## config.mk

```make
export PLATFORM = asap7
export DESIGN_NAME = nucl_sampler_flat
export DESIGN_NICKNAME = d
export VERILOG_FILES = /design/src/rtl/nucl_sampler_if.sv /design/src/rtl/nucl_sampler.sv /design/src/flat_wrapper.sv
export SDC_FILE = /design/constraint.sdc
export NUM_CORES = 1
export LEC_CHECK = 0
export BUFFER_PORTS_ARGS = -buffer_cell BUFx2_ASAP7_75t_R
export CORE_MARGIN = 1
export CORE_UTILIZATION = 45
export CORNER = TC
export CTS_BUF_LIST = BUFx2_ASAP7_75t_R BUFx4_ASAP7_75t_R BUFx8_ASAP7_75t_R
export CTS_CLUSTER_DIAMETER = 15
export CTS_CLUSTER_SIZE = 8
export DETAILED_ROUTE_END_ITERATION = 12
export HOLD_SLACK_MARGIN = 5.0
export PLACE_DENSITY_LB_ADDON = 0.3
export SYNTH_ARGS = -nofsm -noshare
export SYNTH_HDL_FRONTEND = slang
export SYNTH_SLANG_ARGS = --single-unit
```

## constraint.sdc

```tcl
# times in ps, capacitances in fF
create_clock -name clk -period 790 [get_ports clk]
set_input_delay 39.5 -clock clk [delete_from_list [all_inputs] [get_ports clk]]
set_output_delay 39.5 -clock clk [all_outputs]
set_load 2 [all_outputs]
```

## src/rtl/nucl_sampler_if.sv

```systemverilog
`default_nettype none
// ============================================================================
// Module      : nucl_sampler_if
// Description : Site-row input stream and packed-word output stream of the
//               nucleotide sampler.
// Revision    : 1.0 - initial release
// ============================================================================
interface nucl_sampler_if #(
    parameter int SITES  = 16,
    parameter int PROB_W = 10
);
    localparam int CNT_W = $clog2(SITES + 1);

    logic                  in_valid;
    logic                  in_ready;
    logic [4*PROB_W-1:0]   in_row;
    logic [PROB_W-1:0]     in_rand;
    logic                  in_last;
    logic                  out_valid;
    logic                  out_ready;
    logic [2*SITES-1:0]    out_nucl_alig;
    logic [CNT_W-1:0]      out_count;

    // Producer of site rows and consumer of packed words
    modport master (
        output in_valid, in_row, in_rand, in_last, out_ready,
        input  in_ready, out_valid, out_nucl_alig, out_count
    );

    // The sampler itself
    modport slave (
        input  in_valid, in_row, in_rand, in_last, out_ready,
        output in_ready, out_valid, out_nucl_alig, out_count
    );
endinterface
`default_nettype wire

```

## src/rtl/nucl_sampler.sv

```systemverilog
`default_nettype none
// ============================================================================
// Module      : nucl_sampler
// Description : Samples one child nucleotide per site from a transition row
//               and a uniform random number; packs SITES samples per word.
// Revision    : 1.0 - initial release
// ============================================================================
module nucl_sampler #(
    parameter int SITES  = 16,
    parameter int PROB_W = 10
) (
    input  wire logic        clk,
    input  wire logic        reset_n,
    nucl_sampler_if.slave    bus
);
    localparam int PTR_W  = $clog2(SITES);
    localparam int CNT_W  = $clog2(SITES + 1);
    localparam int WORD_W = 2 * SITES;
    localparam int SUM_W  = PROB_W + 2;

    typedef enum logic [0:0] {
        S_FILL = 1'b0,
        S_HOLD = 1'b1
    } state_t;

    state_t              state_q, state_d;
    logic [PTR_W-1:0]    ptr_q, ptr_d;
    logic [WORD_W-1:0]   pack_q, pack_d;
    logic [WORD_W-1:0]   word_q, word_d;
    logic [CNT_W-1:0]    count_q, count_d;

    logic [SUM_W-1:0]    w_c0, w_c1, w_c2, w_r;
    logic [1:0]          w_nucl;
    logic                w_in_ready;
    logic                w_accept;
    logic                w_close;
    logic                w_handshake;
    logic [PTR_W:0]      w_bitpos;
    logic [WORD_W-1:0]   w_pack_ins;

    // Cumulative thresholds; p3 only fills whatever range is left above c2
    assign w_c0 = SUM_W'(bus.in_row[4*PROB_W-1:3*PROB_W]);
    assign w_c1 = w_c0 + SUM_W'(bus.in_row[3*PROB_W-1:2*PROB_W]);
    assign w_c2 = w_c1 + SUM_W'(bus.in_row[2*PROB_W-1:PROB_W]);
    assign w_r  = SUM_W'(bus.in_rand);

    always_comb begin
        w_nucl = 2'b11;
        if (w_r < w_c0) begin
            w_nucl = 2'b00;
        end else if (w_r < w_c1) begin
            w_nucl = 2'b01;
        end else if (w_r < w_c2) begin
            w_nucl = 2'b10;
        end
    end

    assign w_in_ready  = (state_q == S_FILL) || bus.out_ready;
    assign w_accept    = bus.in_valid && w_in_ready;
    assign w_handshake = (state_q == S_HOLD) && bus.out_ready;
    assign w_close     = w_accept && ((ptr_q == PTR_W'(SITES - 1)) || bus.in_last);
    assign w_bitpos    = {ptr_q, 1'b0};

    always_comb begin
        w_pack_ins                = pack_q;
        w_pack_ins[w_bitpos +: 2] = w_nucl;
    end

    always_comb begin
        state_d = state_q;
        ptr_d   = ptr_q;
        pack_d  = pack_q;
        word_d  = word_q;
        count_d = count_q;

        if (w_accept) begin
            if (w_close) begin
                ptr_d   = '0;
                pack_d  = '0;
                word_d  = w_pack_ins;
                count_d = CNT_W'(ptr_q) + CNT_W'(1);
            end else begin
                ptr_d   = ptr_q + PTR_W'(1);
                pack_d  = w_pack_ins;
            end
        end

        // A word closing in the handshake cycle keeps the output occupied
        case (state_q)
            S_FILL: begin
                if (w_close) begin
                    state_d = S_HOLD;
                end
            end
            S_HOLD: begin
                if (w_handshake && !w_close) begin
                    state_d = S_FILL;
                end
            end
            default: state_d = S_FILL;
        endcase
    end

    always_ff @(posedge clk or negedge reset_n) begin
        if (!reset_n) begin
            state_q <= S_FILL;
            ptr_q   <= '0;
            pack_q  <= '0;
            word_q  <= '0;
            count_q <= '0;
        end else begin
            state_q <= state_d;
            ptr_q   <= ptr_d;
            pack_q  <= pack_d;
            word_q  <= word_d;
            count_q <= count_d;
        end
    end

    assign bus.in_ready      = w_in_ready;
    assign bus.out_valid     = (state_q == S_HOLD);
    assign bus.out_nucl_alig = word_q;
    assign bus.out_count     = count_q;

endmodule
`default_nettype wire
```

## src/flat_wrapper.sv

```systemverilog
// flat-port wrapper written by rule: the top's interface ports become plain ports
module nucl_sampler_flat 
#(
    parameter int SITES  = 16,
    parameter int PROB_W = 10
)
  (clk, reset_n, bus_in_valid, bus_in_row, bus_in_rand, bus_in_last, bus_out_ready, bus_in_ready, bus_out_valid, bus_out_nucl_alig, bus_out_count);
  nucl_sampler_if #(.SITES(SITES), .PROB_W(PROB_W)) bus_i ();
  input  wire logic clk;
  input  wire logic reset_n;
  input wire logic [$bits(bus_i.in_valid)-1:0] bus_in_valid;
  input wire logic [$bits(bus_i.in_row)-1:0] bus_in_row;
  input wire logic [$bits(bus_i.in_rand)-1:0] bus_in_rand;
  input wire logic [$bits(bus_i.in_last)-1:0] bus_in_last;
  input wire logic [$bits(bus_i.out_ready)-1:0] bus_out_ready;
  output wire logic [$bits(bus_i.in_ready)-1:0] bus_in_ready;
  output wire logic [$bits(bus_i.out_valid)-1:0] bus_out_valid;
  output wire logic [$bits(bus_i.out_nucl_alig)-1:0] bus_out_nucl_alig;
  output wire logic [$bits(bus_i.out_count)-1:0] bus_out_count;
  assign bus_i.in_valid = bus_in_valid;
  assign bus_i.in_row = bus_in_row;
  assign bus_i.in_rand = bus_in_rand;
  assign bus_i.in_last = bus_in_last;
  assign bus_i.out_ready = bus_out_ready;
  assign bus_in_ready = bus_i.in_ready;
  assign bus_out_valid = bus_i.out_valid;
  assign bus_out_nucl_alig = bus_i.out_nucl_alig;
  assign bus_out_count = bus_i.out_count;
  nucl_sampler #(.SITES(SITES), .PROB_W(PROB_W)) u_core (.clk(clk), .reset_n(reset_n), .bus(bus_i));
endmodule
```

==> results of run 1 <==
-- per-layer routing --
metal | vias up | global-route usage (%) | share of wire (%)
M3 | 327 | 17.4 | 52
M6 | 0 | 0 | 0
M1 | 2395 | - | -
M4 | 46 | 2.47 | 8.9
M7 | - | 0 | 0
M2 | 3421 | 17.5 | 37
M5 | 0 | 2.08 | 2.4
-- Yosys cell counts (3+ instances only) --
cell type,n
OA211x2,16
DFFASRHQNx1,74
AND2x2,39
AO22x1,4
AO21x1,50
OA21x2,26
XNOR2x1,3
OAI21x1,9
OR3x1,20
OR4x1,4
AOI22x1,4
NOR2x1,24
XOR2x2,5
AND3x1,27
NAND2x1,63
OA31x2,4
MAJx2,20
AO32x2,10
AOI21x1,13
FAx1,3
AO32x1,17
AOI221x1,4
OAI22x1,3
BUFx3,3
XNOR2x2,22
OR2x2,12
BUFx2,20
BUFx6f,3
INVx1,105
AOI211x1,3
AO31x2,3
AO221x1,10
-- power breakdown --
part	total (W)	switching [W]	internal (W)
logic	0.000156	0.0000828	0.0000728
clock network	0.0000731	0.0000370	0.0000361
registers	0.000101	0.00000906	0.0000915
-- worst paths after layout --
kind,startpoint,endpoint,cells past startpoint
setup / recovery,bus_in_row[30],u_core.pack_q[4]$_DFFE_PN0P_,16
hold / removal,bus_in_last,u_core.bus.out_count[4]$_DFFE_PN0P_,3
setup reg to reg,u_core.ptr_q[0]$_DFFE_PN0P_,u_core.bus.out_nucl_alig[10]$_DFFE_PN0P_,6
hold reg to reg,u_core.bus.out_nucl_alig[21]$_DFFE_PN0P_,u_core.bus.out_nucl_alig[21]$_DFFE_PN0P_,1
max in group asynchronous,reset_n,u_core.ptr_q[2]$_DFFE_PN0P_,2
min in group asynchronous,reset_n,u_core.bus.out_nucl_alig[24]$_DFFE_PN0P_,2
-- worst max-delay path, stage by stage --
cell and delay, ps:
BUFx2 19, AND2x2 24, FAx1 64, XNOR2x2 49, AND3x1 23, AOI21x1 17
FAx1 37, FAx1 46, AND4x1 51, OA31x2 42, AOI221x1 23, AO221x1 40
AO33x2 43, AOI221x1 16, OA31x2 75, AO32x2 49
-- final cells by class --
type                            instances  area, µm²
Fill cell                             950       84.1
Clock inverter                          2      0.117
Inverter                              106       4.65
Multi-Input combinational cell        433       47.8
Timing Repair Buffer                   85       6.21
Sequential cell                        74       28.1
Tap cell                               98       2.86
Clock buffer                           14       1.59
Tie cell                               74       3.24
-- through the flow --
step	utilization [%]	area, µm²
3_3_place_gp	51.9	92.8
4_1_cts	52.9	94.5
6_report	52.9	94.5
5_1_grt	52.9	94.5
2_1_floorplan	-	86.0
3_5_place_dp	51.9	92.8
-- kinds of logic (layout without fill, tap and decap cells) --
family | after synthesis | count (layout)
and+or+nand+nor | 196 | 196
AOI/OAI and AO/OA | 184 | 184
buffers and inverters | 133 | 207
DFF | 74 | 74
xor gates and xnor gates | 30 | 30
adders and majority gates | 23 | 23
other | 1 | 74
-- timing repair --
action / 4_1_cts / 5_1_grt
hold buffers: 1 / 0
hold endpoints to repair: 1 / 0
resized for setup: 0 / 0
-- state kept, by name, indices dropped and copies added (netlist names) --
| name | flops |
|---|---|
| u_core.bus.out_nucl_alig | 32 |
| u_core.pack_q | 32 |
| u_core.bus.out_count | 5 |
| u_core.ptr_q | 4 |
| u_core.bus.out_valid | 1 |
==> results_tabular.tex, run 1 <==
\begin{tabular}{lr}
\hline
Metric & Value \\
\hline
\multicolumn{2}{l}{\textbf{Yosys}} \\
XOR/XNOR Fraction of Synth Area & 5.86\% \\
Share of synthesized registers carrying an async set or reset & 100\% \\
Synth Register Bits & 74 \\
Ys flop type & DFFASRHQNx1 \\
Portion of synthesized cell area occupied by the leading cell type & 33.9\% \\
Sequential area share after synthesis & 33.9\% \\
Combinational family with the most area after synthesis & compound AO/OA/AOI/OAI gates \\
Netlist area before placement & 82.8 µm² \\
Average cell area after synthesis & 0.129 µm² \\
Compound-gate portion of the synthesized area & 26.8\% \\
Adder-Cell Fraction of Synth Area & 3.91\% \\
Share of synthesized cell area in and, or, nand and nor gates & 21.2\% \\
Top area cells in the synthesized netlist & DFFASRHQNx1 34\%, NAND2x1 6.7\%, INVx1 5.5\% \\
Library cell with the largest summed area after synthesis & DFFASRHQNx1 \\
Unique masters post-synth & 46 \\
Number of instances in the synthesized netlist & 641 \\
Count of synthesis-stage warnings from yosys & 1 \\
\multicolumn{2}{l}{\textbf{STA}} \\
Unrepaired setup endpoints after global routing & false \\
Pin slew with the least headroom to its limit & 255 ps \\
Number of hold violations in the final report & 0 \\
Final critical path time including I/O delays and setup & 621 ps \\
Accumulated negative setup slack & 0 ps \\
Rel. slew slack & 20.2\% \\
Max-slew violation total from the final report & 0 \\
Setup ws final & 169 ps \\
Share of the clock period used by the worst path after layout & 78.6\% \\
Final setup fails & 0 \\
Highest achievable clock rate & 1610 MHz \\
Setup Skew & 4.23 ps \\
Worst hold-check slack & 10.3 ps \\
\multicolumn{2}{l}{\textbf{Worst setup path}} \\
Startpoint types & input port \\
Setup slack of the worst register-to-register path & 383 ps \\
Largest driver fanout on the critical path & 31 \\
CP required & 833 ps \\
Category of the critical setup timing path & in -> reg \\
Capturing element type of the critical path & register \\
Worst Path Arrival & 664 ps \\
\multicolumn{2}{l}{\textbf{Die}} \\
Floorplan die height & 15.6 µm \\
Horiz. Die Dim & 15.6 µm \\
Starting Density & 46.4\% \\
Area of the placeable core & 179 µm² \\
DIE AREA & 242 µm² \\
Num rows & 49 \\
Top-level port count & 94 \\
\multicolumn{2}{l}{\textbf{Clock network}} \\
Clock buffer depth & 2 \\
Number of H-tree levels & 3 \\
Master cell of the clock root buffer & BUFx4 \\
Number of setup buffers added after CTS & 0 \\
Clock transition time at the flip-flop clock pins of the worst setup and hold paths & 23 ps \\
Number of buffers added by the clock tree synthesis step & 9 \\
CTS tree & built \\
Worst skew pair latency & 63 ps \\
TritonCTS sink count & 74 \\
\multicolumn{2}{l}{\textbf{Layout}} \\
Non-filler instance count after layout & 886 \\
Net count, final & 841 \\
Share of post-route cells with drive strength above 1 & 34.3\% \\
Highest-count cells in the layout ignoring fill and taps & 105 x INVx1, 86 x BUFx2, 74 x DFFASRHQNx1, 74 x TIEHIx1, 63 x NAND2x1 \\
Leading cell type in the layout, fill and taps excluded & INVx1 \\
Total inserted antenna cells & 0 \\
Area growth syn-to-layout & 14.1\% \\
\multicolumn{2}{l}{\textbf{Placement}} \\
I/O Buffers & 83 \\
Final weighted congestion in routability-driven placement & 0.551 \\
Detailed placer's ending HPWL & 1.21 mm \\
Number of placed instances, taps included & 869 \\
Pre-CTS worst setup slack & 105 ps \\
\multicolumn{2}{l}{\textbf{Flow run}} \\
Max-cap viol count & 0 \\
\multicolumn{2}{l}{\textbf{Routing}} \\
Drt drc & 0 \\
Remaining antenna violation count & 0 \\
Detailed-router iteration count before antenna repair & 4 \\
Number of vias in the routed layout & 6189 \\
Wire length the detailed router placed on M2 & 588 µm \\
Routed wire length on M4 & 144 µm \\
Wire length after detailed routing & 1.61 mm \\
Initial DRC Count & 142 \\
Routed wirelength normalized by instance count & 1.82 µm \\
Via count normalized by instance count & 6.99 \\
M3 layer wire length in the routed design & 837 µm \\
\multicolumn{2}{l}{\textbf{Worst hold path}} \\
Worst hold-check path type & in -> reg \\
\multicolumn{2}{l}{\textbf{Power and ir drop}} \\
LEAKAGE & 62.5 nW \\
Worst ir drop on vdd & 977 µV \\
Total power draw & 0.000329 W \\
Power Density & 3480 nW/µm² \\
\multicolumn{2}{l}{\textbf{Global routing}} \\
Global-route total usage across every layer & 8.14\% \\
Global-route congestion overflow total & 0 \\
Via count of the first global-routing pass & 5862 \\
Maximum number of pins on one net before global-route repair & 75 \\
First-pass GRT wire length & 2.67 mm \\
\multicolumn{2}{l}{\textbf{Outcome}} \\
Outcome & completed \\
\hline
\end{tabular}
Power figures use the tool's default switching activity.
==> run 2: changes to the inputs <==
clock period = 570 ps   (was 790 ps; I/O delays follow)
==> results_tabular.tex, run 2 (synthesis gave the netlist of run 1 again) <==
\begin{tabular}{lr}
\hline
Metric & Value \\
\hline
\multicolumn{2}{l}{\textbf{Outcome}} \\
Outcome & completed \\
\multicolumn{2}{l}{\textbf{Die}} \\
DIE AREA & 242 µm² (unchanged) \\
Top-level port count & 94 (unchanged) \\
Starting Density & 46.4\% (unchanged) \\
Horiz. Die Dim & 15.6 µm (unchanged) \\
Floorplan die height & 15.6 µm (unchanged) \\
Area of the placeable core & 179 µm² (unchanged) \\
Num rows & 49 (unchanged) \\
\multicolumn{2}{l}{\textbf{STA}} \\
Unrepaired setup endpoints after global routing & false \\
Max-slew violation total from the final report & 0 (unchanged) \\
Accumulated negative setup slack & 0 ps (unchanged) \\
Highest achievable clock rate & 1900 MHz \\
Number of hold violations in the final report & 0 (unchanged) \\
Final setup fails & 0 (unchanged) \\
Setup ws final & 43.4 ps (-126 ps) \\
Worst hold-check slack & 4.80 ps (-5.55 ps) \\
Final critical path time including I/O delays and setup & 527 ps \\
Setup Skew & 3.71 ps (-0.521 ps) \\
Share of the clock period used by the worst path after layout & 92.4\% \\
Rel. slew slack & 25.1\% (+4.8 points) \\
Pin slew with the least headroom to its limit & 240 ps (-15.5 ps) \\
\multicolumn{2}{l}{\textbf{Worst setup path}} \\
Capturing element type of the critical path & register \\
Category of the critical setup timing path & in -> reg \\
Largest driver fanout on the critical path & 11 (-65\%) \\
Startpoint types & input port \\
CP required & 613 ps (-220 ps) \\
Worst Path Arrival & 569 ps (-94 ps) \\
\multicolumn{2}{l}{\textbf{Placement}} \\
Detailed placer's ending HPWL & 1.28 mm (+5.5\%) \\
Number of placed instances, taps included & 886 (+2.0\%) \\
Final weighted congestion in routability-driven placement & 0.553 (+0.31\%) \\
Pre-CTS worst setup slack & -23.8 ps (-129 ps) \\
I/O Buffers & 83 (unchanged) \\
\multicolumn{2}{l}{\textbf{Layout}} \\
Share of post-route cells with drive strength above 1 & 35.8\% (+1.5 points) \\
Area taken by flip-flops and latches & 28.1 µm² (unchanged) \\
Total inserted antenna cells & 0 (unchanged) \\
Area occupied by multi-input gates & 47.9 µm² (+0.12\%) \\
Non-filler instance count after layout & 905 (+2.1\%) \\
Net count, final & 860 (+2.3\%) \\
Area growth syn-to-layout & 16.4\% \\
Number of fill cells & 940 (-1.1\%) \\
Leading cell type in the layout, fill and taps excluded & INVx1 \\
Highest-count cells in the layout ignoring fill and taps & 105 x INVx1, 89 x BUFx2, 74 x DFFASRHQNx1, 74 x TIEHIx1, 63 x NAND2x1 \\
\multicolumn{2}{l}{\textbf{Routing}} \\
Remaining antenna violation count & 0 (unchanged) \\
Routed wire length on M4 & 150 µm (+4.2\%) \\
Wire length after detailed routing & 1.65 mm (+2.7\%) \\
M3 layer wire length in the routed design & 874 µm (+4.4\%) \\
Detailed-router iteration count before antenna repair & 4 (unchanged) \\
Via count normalized by instance count & 6.94 (-0.61\%) \\
Initial DRC Count & 146 (+2.8\%) \\
Wire length the detailed router placed on M2 & 583 µm (-0.85\%) \\
Drt drc & 0 (unchanged) \\
Number of vias in the routed layout & 6283 (+1.5\%) \\
Routed wirelength normalized by instance count & 1.83 µm (+0.58\%) \\
Highest layer used for signal routing & M5 \\
\multicolumn{2}{l}{\textbf{Clock network}} \\
Master cell of the clock root buffer & BUFx4 \\
TritonCTS sink count & 74 (unchanged) \\
Number of setup buffers added after CTS & 0 (unchanged) \\
Number of H-tree levels & 3 (unchanged) \\
Clock buffer depth & 2 (unchanged) \\
Clock transition time at the flip-flop clock pins of the worst setup and hold paths & 22 ps (about the same) \\
CTS tree & built \\
Worst skew pair latency & 62 ps (about the same) \\
Cts repair resizes & 0 (unchanged) \\
Number of buffers added by the clock tree synthesis step & 9 (unchanged) \\
\multicolumn{2}{l}{\textbf{Power and ir drop}} \\
Power Density & 4820 nW/µm² (+38\%) \\
LEAKAGE & 64.8 nW (+3.8\%) \\
Worst ir drop on vdd & 1430 µV (+46\%) \\
\multicolumn{2}{l}{\textbf{Flow run}} \\
Max-cap viol count & 0 (unchanged) \\
\multicolumn{2}{l}{\textbf{Global routing}} \\
Global-route total usage across every layer & 8.31\% (+0.17 points) \\
First-pass GRT wire length & 2.73 mm (+2.2\%) \\
Via count of the first global-routing pass & 6002 (+2.4\%) \\
Maximum number of pins on one net before global-route repair & 42 (-44\%) \\
Global-route congestion overflow total & 0 (unchanged) \\
\multicolumn{2}{l}{\textbf{Worst hold path}} \\
Worst hold-check path type & in -> async \\
\hline
\end{tabular}
## run 2: path summary, 6_finish.rpt
check                                                          from                                       end  slack, ps  cells after the start
hold reg to reg            u_core.bus.out_nucl_alig[21]$_DFFE_PN0P_  u_core.bus.out_nucl_alig[21]$_DFFE_PN0P_         57                      1
hold / removal                                              reset_n  u_core.bus.out_nucl_alig[20]$_DFFE_PN0P_          5                      2
setup reg to reg                        u_core.ptr_q[0]$_DFFE_PN0P_  u_core.bus.out_nucl_alig[20]$_DFFE_PN0P_        172                      6
setup / recovery                                     bus_in_row[30]             u_core.pack_q[10]$_DFFE_PN0P_         43                     17
max in group asynchronous                                   reset_n  u_core.bus.out_nucl_alig[10]$_DFFE_PN0P_        442                      3
min in group clk                                      bus_out_ready            u_core.bus.out_valid$_DFF_PN0_         10                      4
## run 2: worst max-delay path, cell delays in order
cell and delay (ps):
BUFx2 17, AND2x4 20, FAx1 53, XNOR2x2 45, AND3x1 22, AOI21x1 18, FAx1 30, FAx1 36
AND4x1 44, OA31x2 40, AOI221x1 23, AO221x1 37, AO33x2 42, AOI221x1 17, OA31x2 38, BUFx6f 24
AO32x2 29
## run 2: what timing repair did
action / in CTS / in global routing
endpoints found under the hold margin: 36 / 0
hold buffers: 3 / 0
endpoints found under the setup margin: 0 / 0
## run 2: where the power goes
| group | total (W) | switching (W) | internal [W] |
|---|---|---|---|
| combinational | 0.000229 | 0.000118 | 0.000111 |
| sequential | 0.000139 | 0.0000125 | 0.000127 |
| clock | 0.0000971 | 0.0000508 | 0.0000462 |
| total | 0.000465 | 0.000181 | 0.000284 |
## run 2: layer usage
| layer | global-route usage, % | vias to the layer above |
|---|---|---|
| M5 | 2.13 | 0 |
| M1 | - | 2435 |
| M6 | 0 | 0 |
| M2 | 17.7 | 3452 |
| M4 | 2.15 | 45 |
| M3 | 18.2 | 351 |
| M7 | 0 | - |
## run 2: final cells by class
type                    instances  area share (%)
well taps                      98            2.97
inverters                     106            4.83
multi-input cells             433            49.7
flip-flops and latches         74            29.1
clock buffers                  14            1.54
tie cells                      74            3.36
clock inverters                 2           0.136
repair buffers                104            8.38
## run 2: through the flow
stage	total power (W)	instance area, µm²	util (%)
CTS	0.000467	96.4	54.0
finish	0.000465	96.4	54.0
global route	0.000483	96.4	54.0
floorplan	0.000321	86.1	-
global placement	0.000369	94.5	52.9
detailed placement	0.000371	94.5	52.9
==> run 3: changes to the inputs <==
==> constraint.sdc (replaced) <==
# times in ps, capacitances in fF
create_clock -name clk -period 570 [get_ports clk]
set_input_delay 0 -clock clk [delete_from_list [all_inputs] [get_ports clk]]
set_output_delay 0 -clock clk [all_outputs]
set_load 2 [all_outputs]
==> results_tabular.tex, run 3 (synthesis gave the netlist of run 1 again) <==
\begin{tabular}{lr}
\hline
Metric & Value \\
\hline
\multicolumn{2}{l}{\textbf{Power and ir drop}} \\
LEAKAGE & 64.1 nW (-1.1\%) \\
Total power draw & 0.000455 W (-2.1\%) \\
Power Density & 4730 nW/µm² (-2.0\%) \\
Worst ir drop on vdd & 1380 µV (-3.3\%) \\
\multicolumn{2}{l}{\textbf{Global routing}} \\
Maximum number of pins on one net before global-route repair & 75 (+79\%) \\
Global-route total usage across every layer & 8.41\% (+0.094 points) \\
First-pass GRT wire length & 2.74 mm (+0.51\%) \\
Via count of the first global-routing pass & 5939 (-1.0\%) \\
Global-route congestion overflow total & 0 (unchanged) \\
\multicolumn{2}{l}{\textbf{Worst hold path}} \\
Worst hold-check path type & in -> reg \\
\multicolumn{2}{l}{\textbf{Routing}} \\
Initial DRC Count & 139 (-4.8\%) \\
Number of vias in the routed layout & 6275 (-0.13\%) \\
Detailed-router iteration count before antenna repair & 3 (-1) \\
Drt drc & 0 (unchanged) \\
Routed wirelength normalized by instance count & 1.84 µm (+0.93\%) \\
Via count normalized by instance count & 6.92 (-0.35\%) \\
Remaining antenna violation count & 0 (unchanged) \\
Wire length after detailed routing & 1.67 mm (+1.1\%) \\
\multicolumn{2}{l}{\textbf{STA}} \\
Highest achievable clock rate & 1950 MHz (+2.9\%) \\
Share of the clock period used by the worst path after layout & 89.8\% (-2.6 points) \\
Setup Skew & 3.87 ps (+0.159 ps) \\
Final setup fails & 0 (unchanged) \\
Unrepaired setup endpoints after global routing & false \\
Number of hold violations in the final report & 0 (unchanged) \\
Accumulated negative setup slack & 0 ps (unchanged) \\
Rel. slew slack & 24.3\% (-0.80 points) \\
Final critical path time including I/O delays and setup & 512 ps (-14.8 ps) \\
Max-slew violation total from the final report & 0 (unchanged) \\
Pin slew with the least headroom to its limit & 242 ps (+2.56 ps) \\
\multicolumn{2}{l}{\textbf{Worst setup path}} \\
CP most frequent cell & FAx1 \\
Delay of the slowest cell on the worst path & 67 ps (+14 ps) \\
Category of the critical setup timing path & in -> reg \\
CP required & 615 ps (+2 ps) \\
Startpoint types & input port \\
Largest driver fanout on the critical path & 17 (+6) \\
Worst-path cell with the longest stage delay & FAx1 \\
Crit path cell chain & BUFx2, AND2x2, FAx1, XNOR2x2, AND3x1, AOI21x1, FAx1, FAx1, AND4x1, BUFx3, OA21x2, OA31x2, AO221x1, AO33x2, AOI221x1, OA31x2, BUFx6f, AO32x2 \\
Worst Path Arrival & 557 ps (-12 ps) \\
Capturing element type of the critical path & register \\
\multicolumn{2}{l}{\textbf{Die}} \\
Horiz. Die Dim & 15.6 µm (unchanged) \\
Top-level port count & 94 (unchanged) \\
Floorplan die height & 15.6 µm (unchanged) \\
Num rows & 49 (unchanged) \\
DIE AREA & 242 µm² (unchanged) \\
Area of the placeable core & 179 µm² (unchanged) \\
Starting Density & 46.4\% (unchanged) \\
\multicolumn{2}{l}{\textbf{Clock network}} \\
Number of H-tree levels & 3 (unchanged) \\
Count of hold-fix buffers inserted at cts & 9 (+6) \\
Number of buffers added by the clock tree synthesis step & 9 (unchanged) \\
Clock transition time at the flip-flop clock pins of the worst setup and hold paths & 24 ps (+2 ps) \\
CTS tree & built \\
Cts repair resizes & 0 (unchanged) \\
Clock buffer depth & 2 (unchanged) \\
Master cell of the clock root buffer & BUFx4 \\
TritonCTS sink count & 74 (unchanged) \\
Worst skew pair latency & 63 ps (about the same) \\
Number of setup buffers added after CTS & 0 (unchanged) \\
\multicolumn{2}{l}{\textbf{Outcome}} \\
Outcome & completed \\
\multicolumn{2}{l}{\textbf{Layout}} \\
Leading cell type in the layout, fill and taps excluded & INVx1 \\
Net count, final & 862 (+0.23\%) \\
Total inserted antenna cells & 0 (unchanged) \\
Highest-count cells in the layout ignoring fill and taps & 105 x INVx1, 93 x BUFx2, 74 x DFFASRHQNx1, 74 x TIEHIx1, 63 x NAND2x1 \\
Area growth syn-to-layout & 16.2\% \\
Share of post-route cells with drive strength above 1 & 36.0\% (+0.16 points) \\
\multicolumn{2}{l}{\textbf{Flow run}} \\
Max-cap viol count & 0 (unchanged) \\
\multicolumn{2}{l}{\textbf{Placement}} \\
Final weighted congestion in routability-driven placement & 0.545 (-1.4\%) \\
I/O Buffers & 83 (unchanged) \\
Detailed placer's ending HPWL & 1.28 mm (+0.15\%) \\
\hline
\end{tabular}
## run 3: per-stage QoR
stage | util [%] | instances | cell area [µm²] | setup WS [ps] | hold WS [ps]
CTS | 53.8 | 906 | 96.2 | 60.0 | 8.49
global route | 53.9 | 907 | 96.2 | 40.6 | 9.73
global placement | 52.6 | 881 | 93.9 | 1.55 | 32.5
detailed placement | 52.6 | 881 | 93.9 | -9.66 | 33.9
finish | 53.9 | 907 | 96.2 | 58.2 | 11.3
floorplan | - | 714 | 86.0 | 20.0 | -21.2
## run 3: path summary, 6_finish.rpt
check | from | endpoint | slack (ps) | cells after the start
max | bus_in_row[30] | u_core.pack_q[10]$_DFFE_PN0P_ | 58 | 18
min | bus_out_ready | u_core.bus.out_valid$_DFF_PN0_ | 11 | 6
max reg2reg | u_core.ptr_q[0]$_DFFE_PN0P_ | u_core.bus.out_nucl_alig[24]$_DFFE_PN0P_ | 156 | 6
min reg2reg | u_core.bus.out_nucl_alig[31]$_DFFE_PN0P_ | u_core.bus.out_nucl_alig[31]$_DFFE_PN0P_ | 57 | 1
max in group asynchronous | reset_n | u_core.bus.out_nucl_alig[14]$_DFFE_PN0P_ | 492 | 4
min in group asynchronous | reset_n | u_core.bus.out_nucl_alig[24]$_DFFE_PN0P_ | 14 | 4
## run 3: layout make-up
| class | count | area, µm² |
|---|---|---|
| Clock inverter | 7 | 0.729 |
| Fill cell | 945 | 82.4 |
| Tie cell | 74 | 3.24 |
| Tap cell | 98 | 2.86 |
| Inverter | 106 | 4.65 |
| Clock buffer | 9 | 0.919 |
| Timing Repair Buffer | 106 | 7.98 |
| Multi-Input combinational cell | 433 | 47.8 |
| Sequential cell | 74 | 28.1 |
## run 3: power breakdown
part,switching [W],internal [W]
logic,0.000117,0.000108
clock network,0.0000576,0.0000333
registers,0.0000125,0.000127
total,0.000187,0.000268
## run 3: critical path: cells and delay by family
kind,cells,cell delay [ps]
buf+inv,3,64
simple gates,3,81
fa+ha+maj,3,136
xor+xnor,1,42
compound gates,8,226
## run 3: layer usage
metal	vias up	GRT usage, %	wire (µm)
M4	50	2.17	146
M7	-	0	0
M5	0	2.38	49
M1	2439	-	-
M2	3450	18.0	602
M3	336	18.2	874
M6	0	0	0
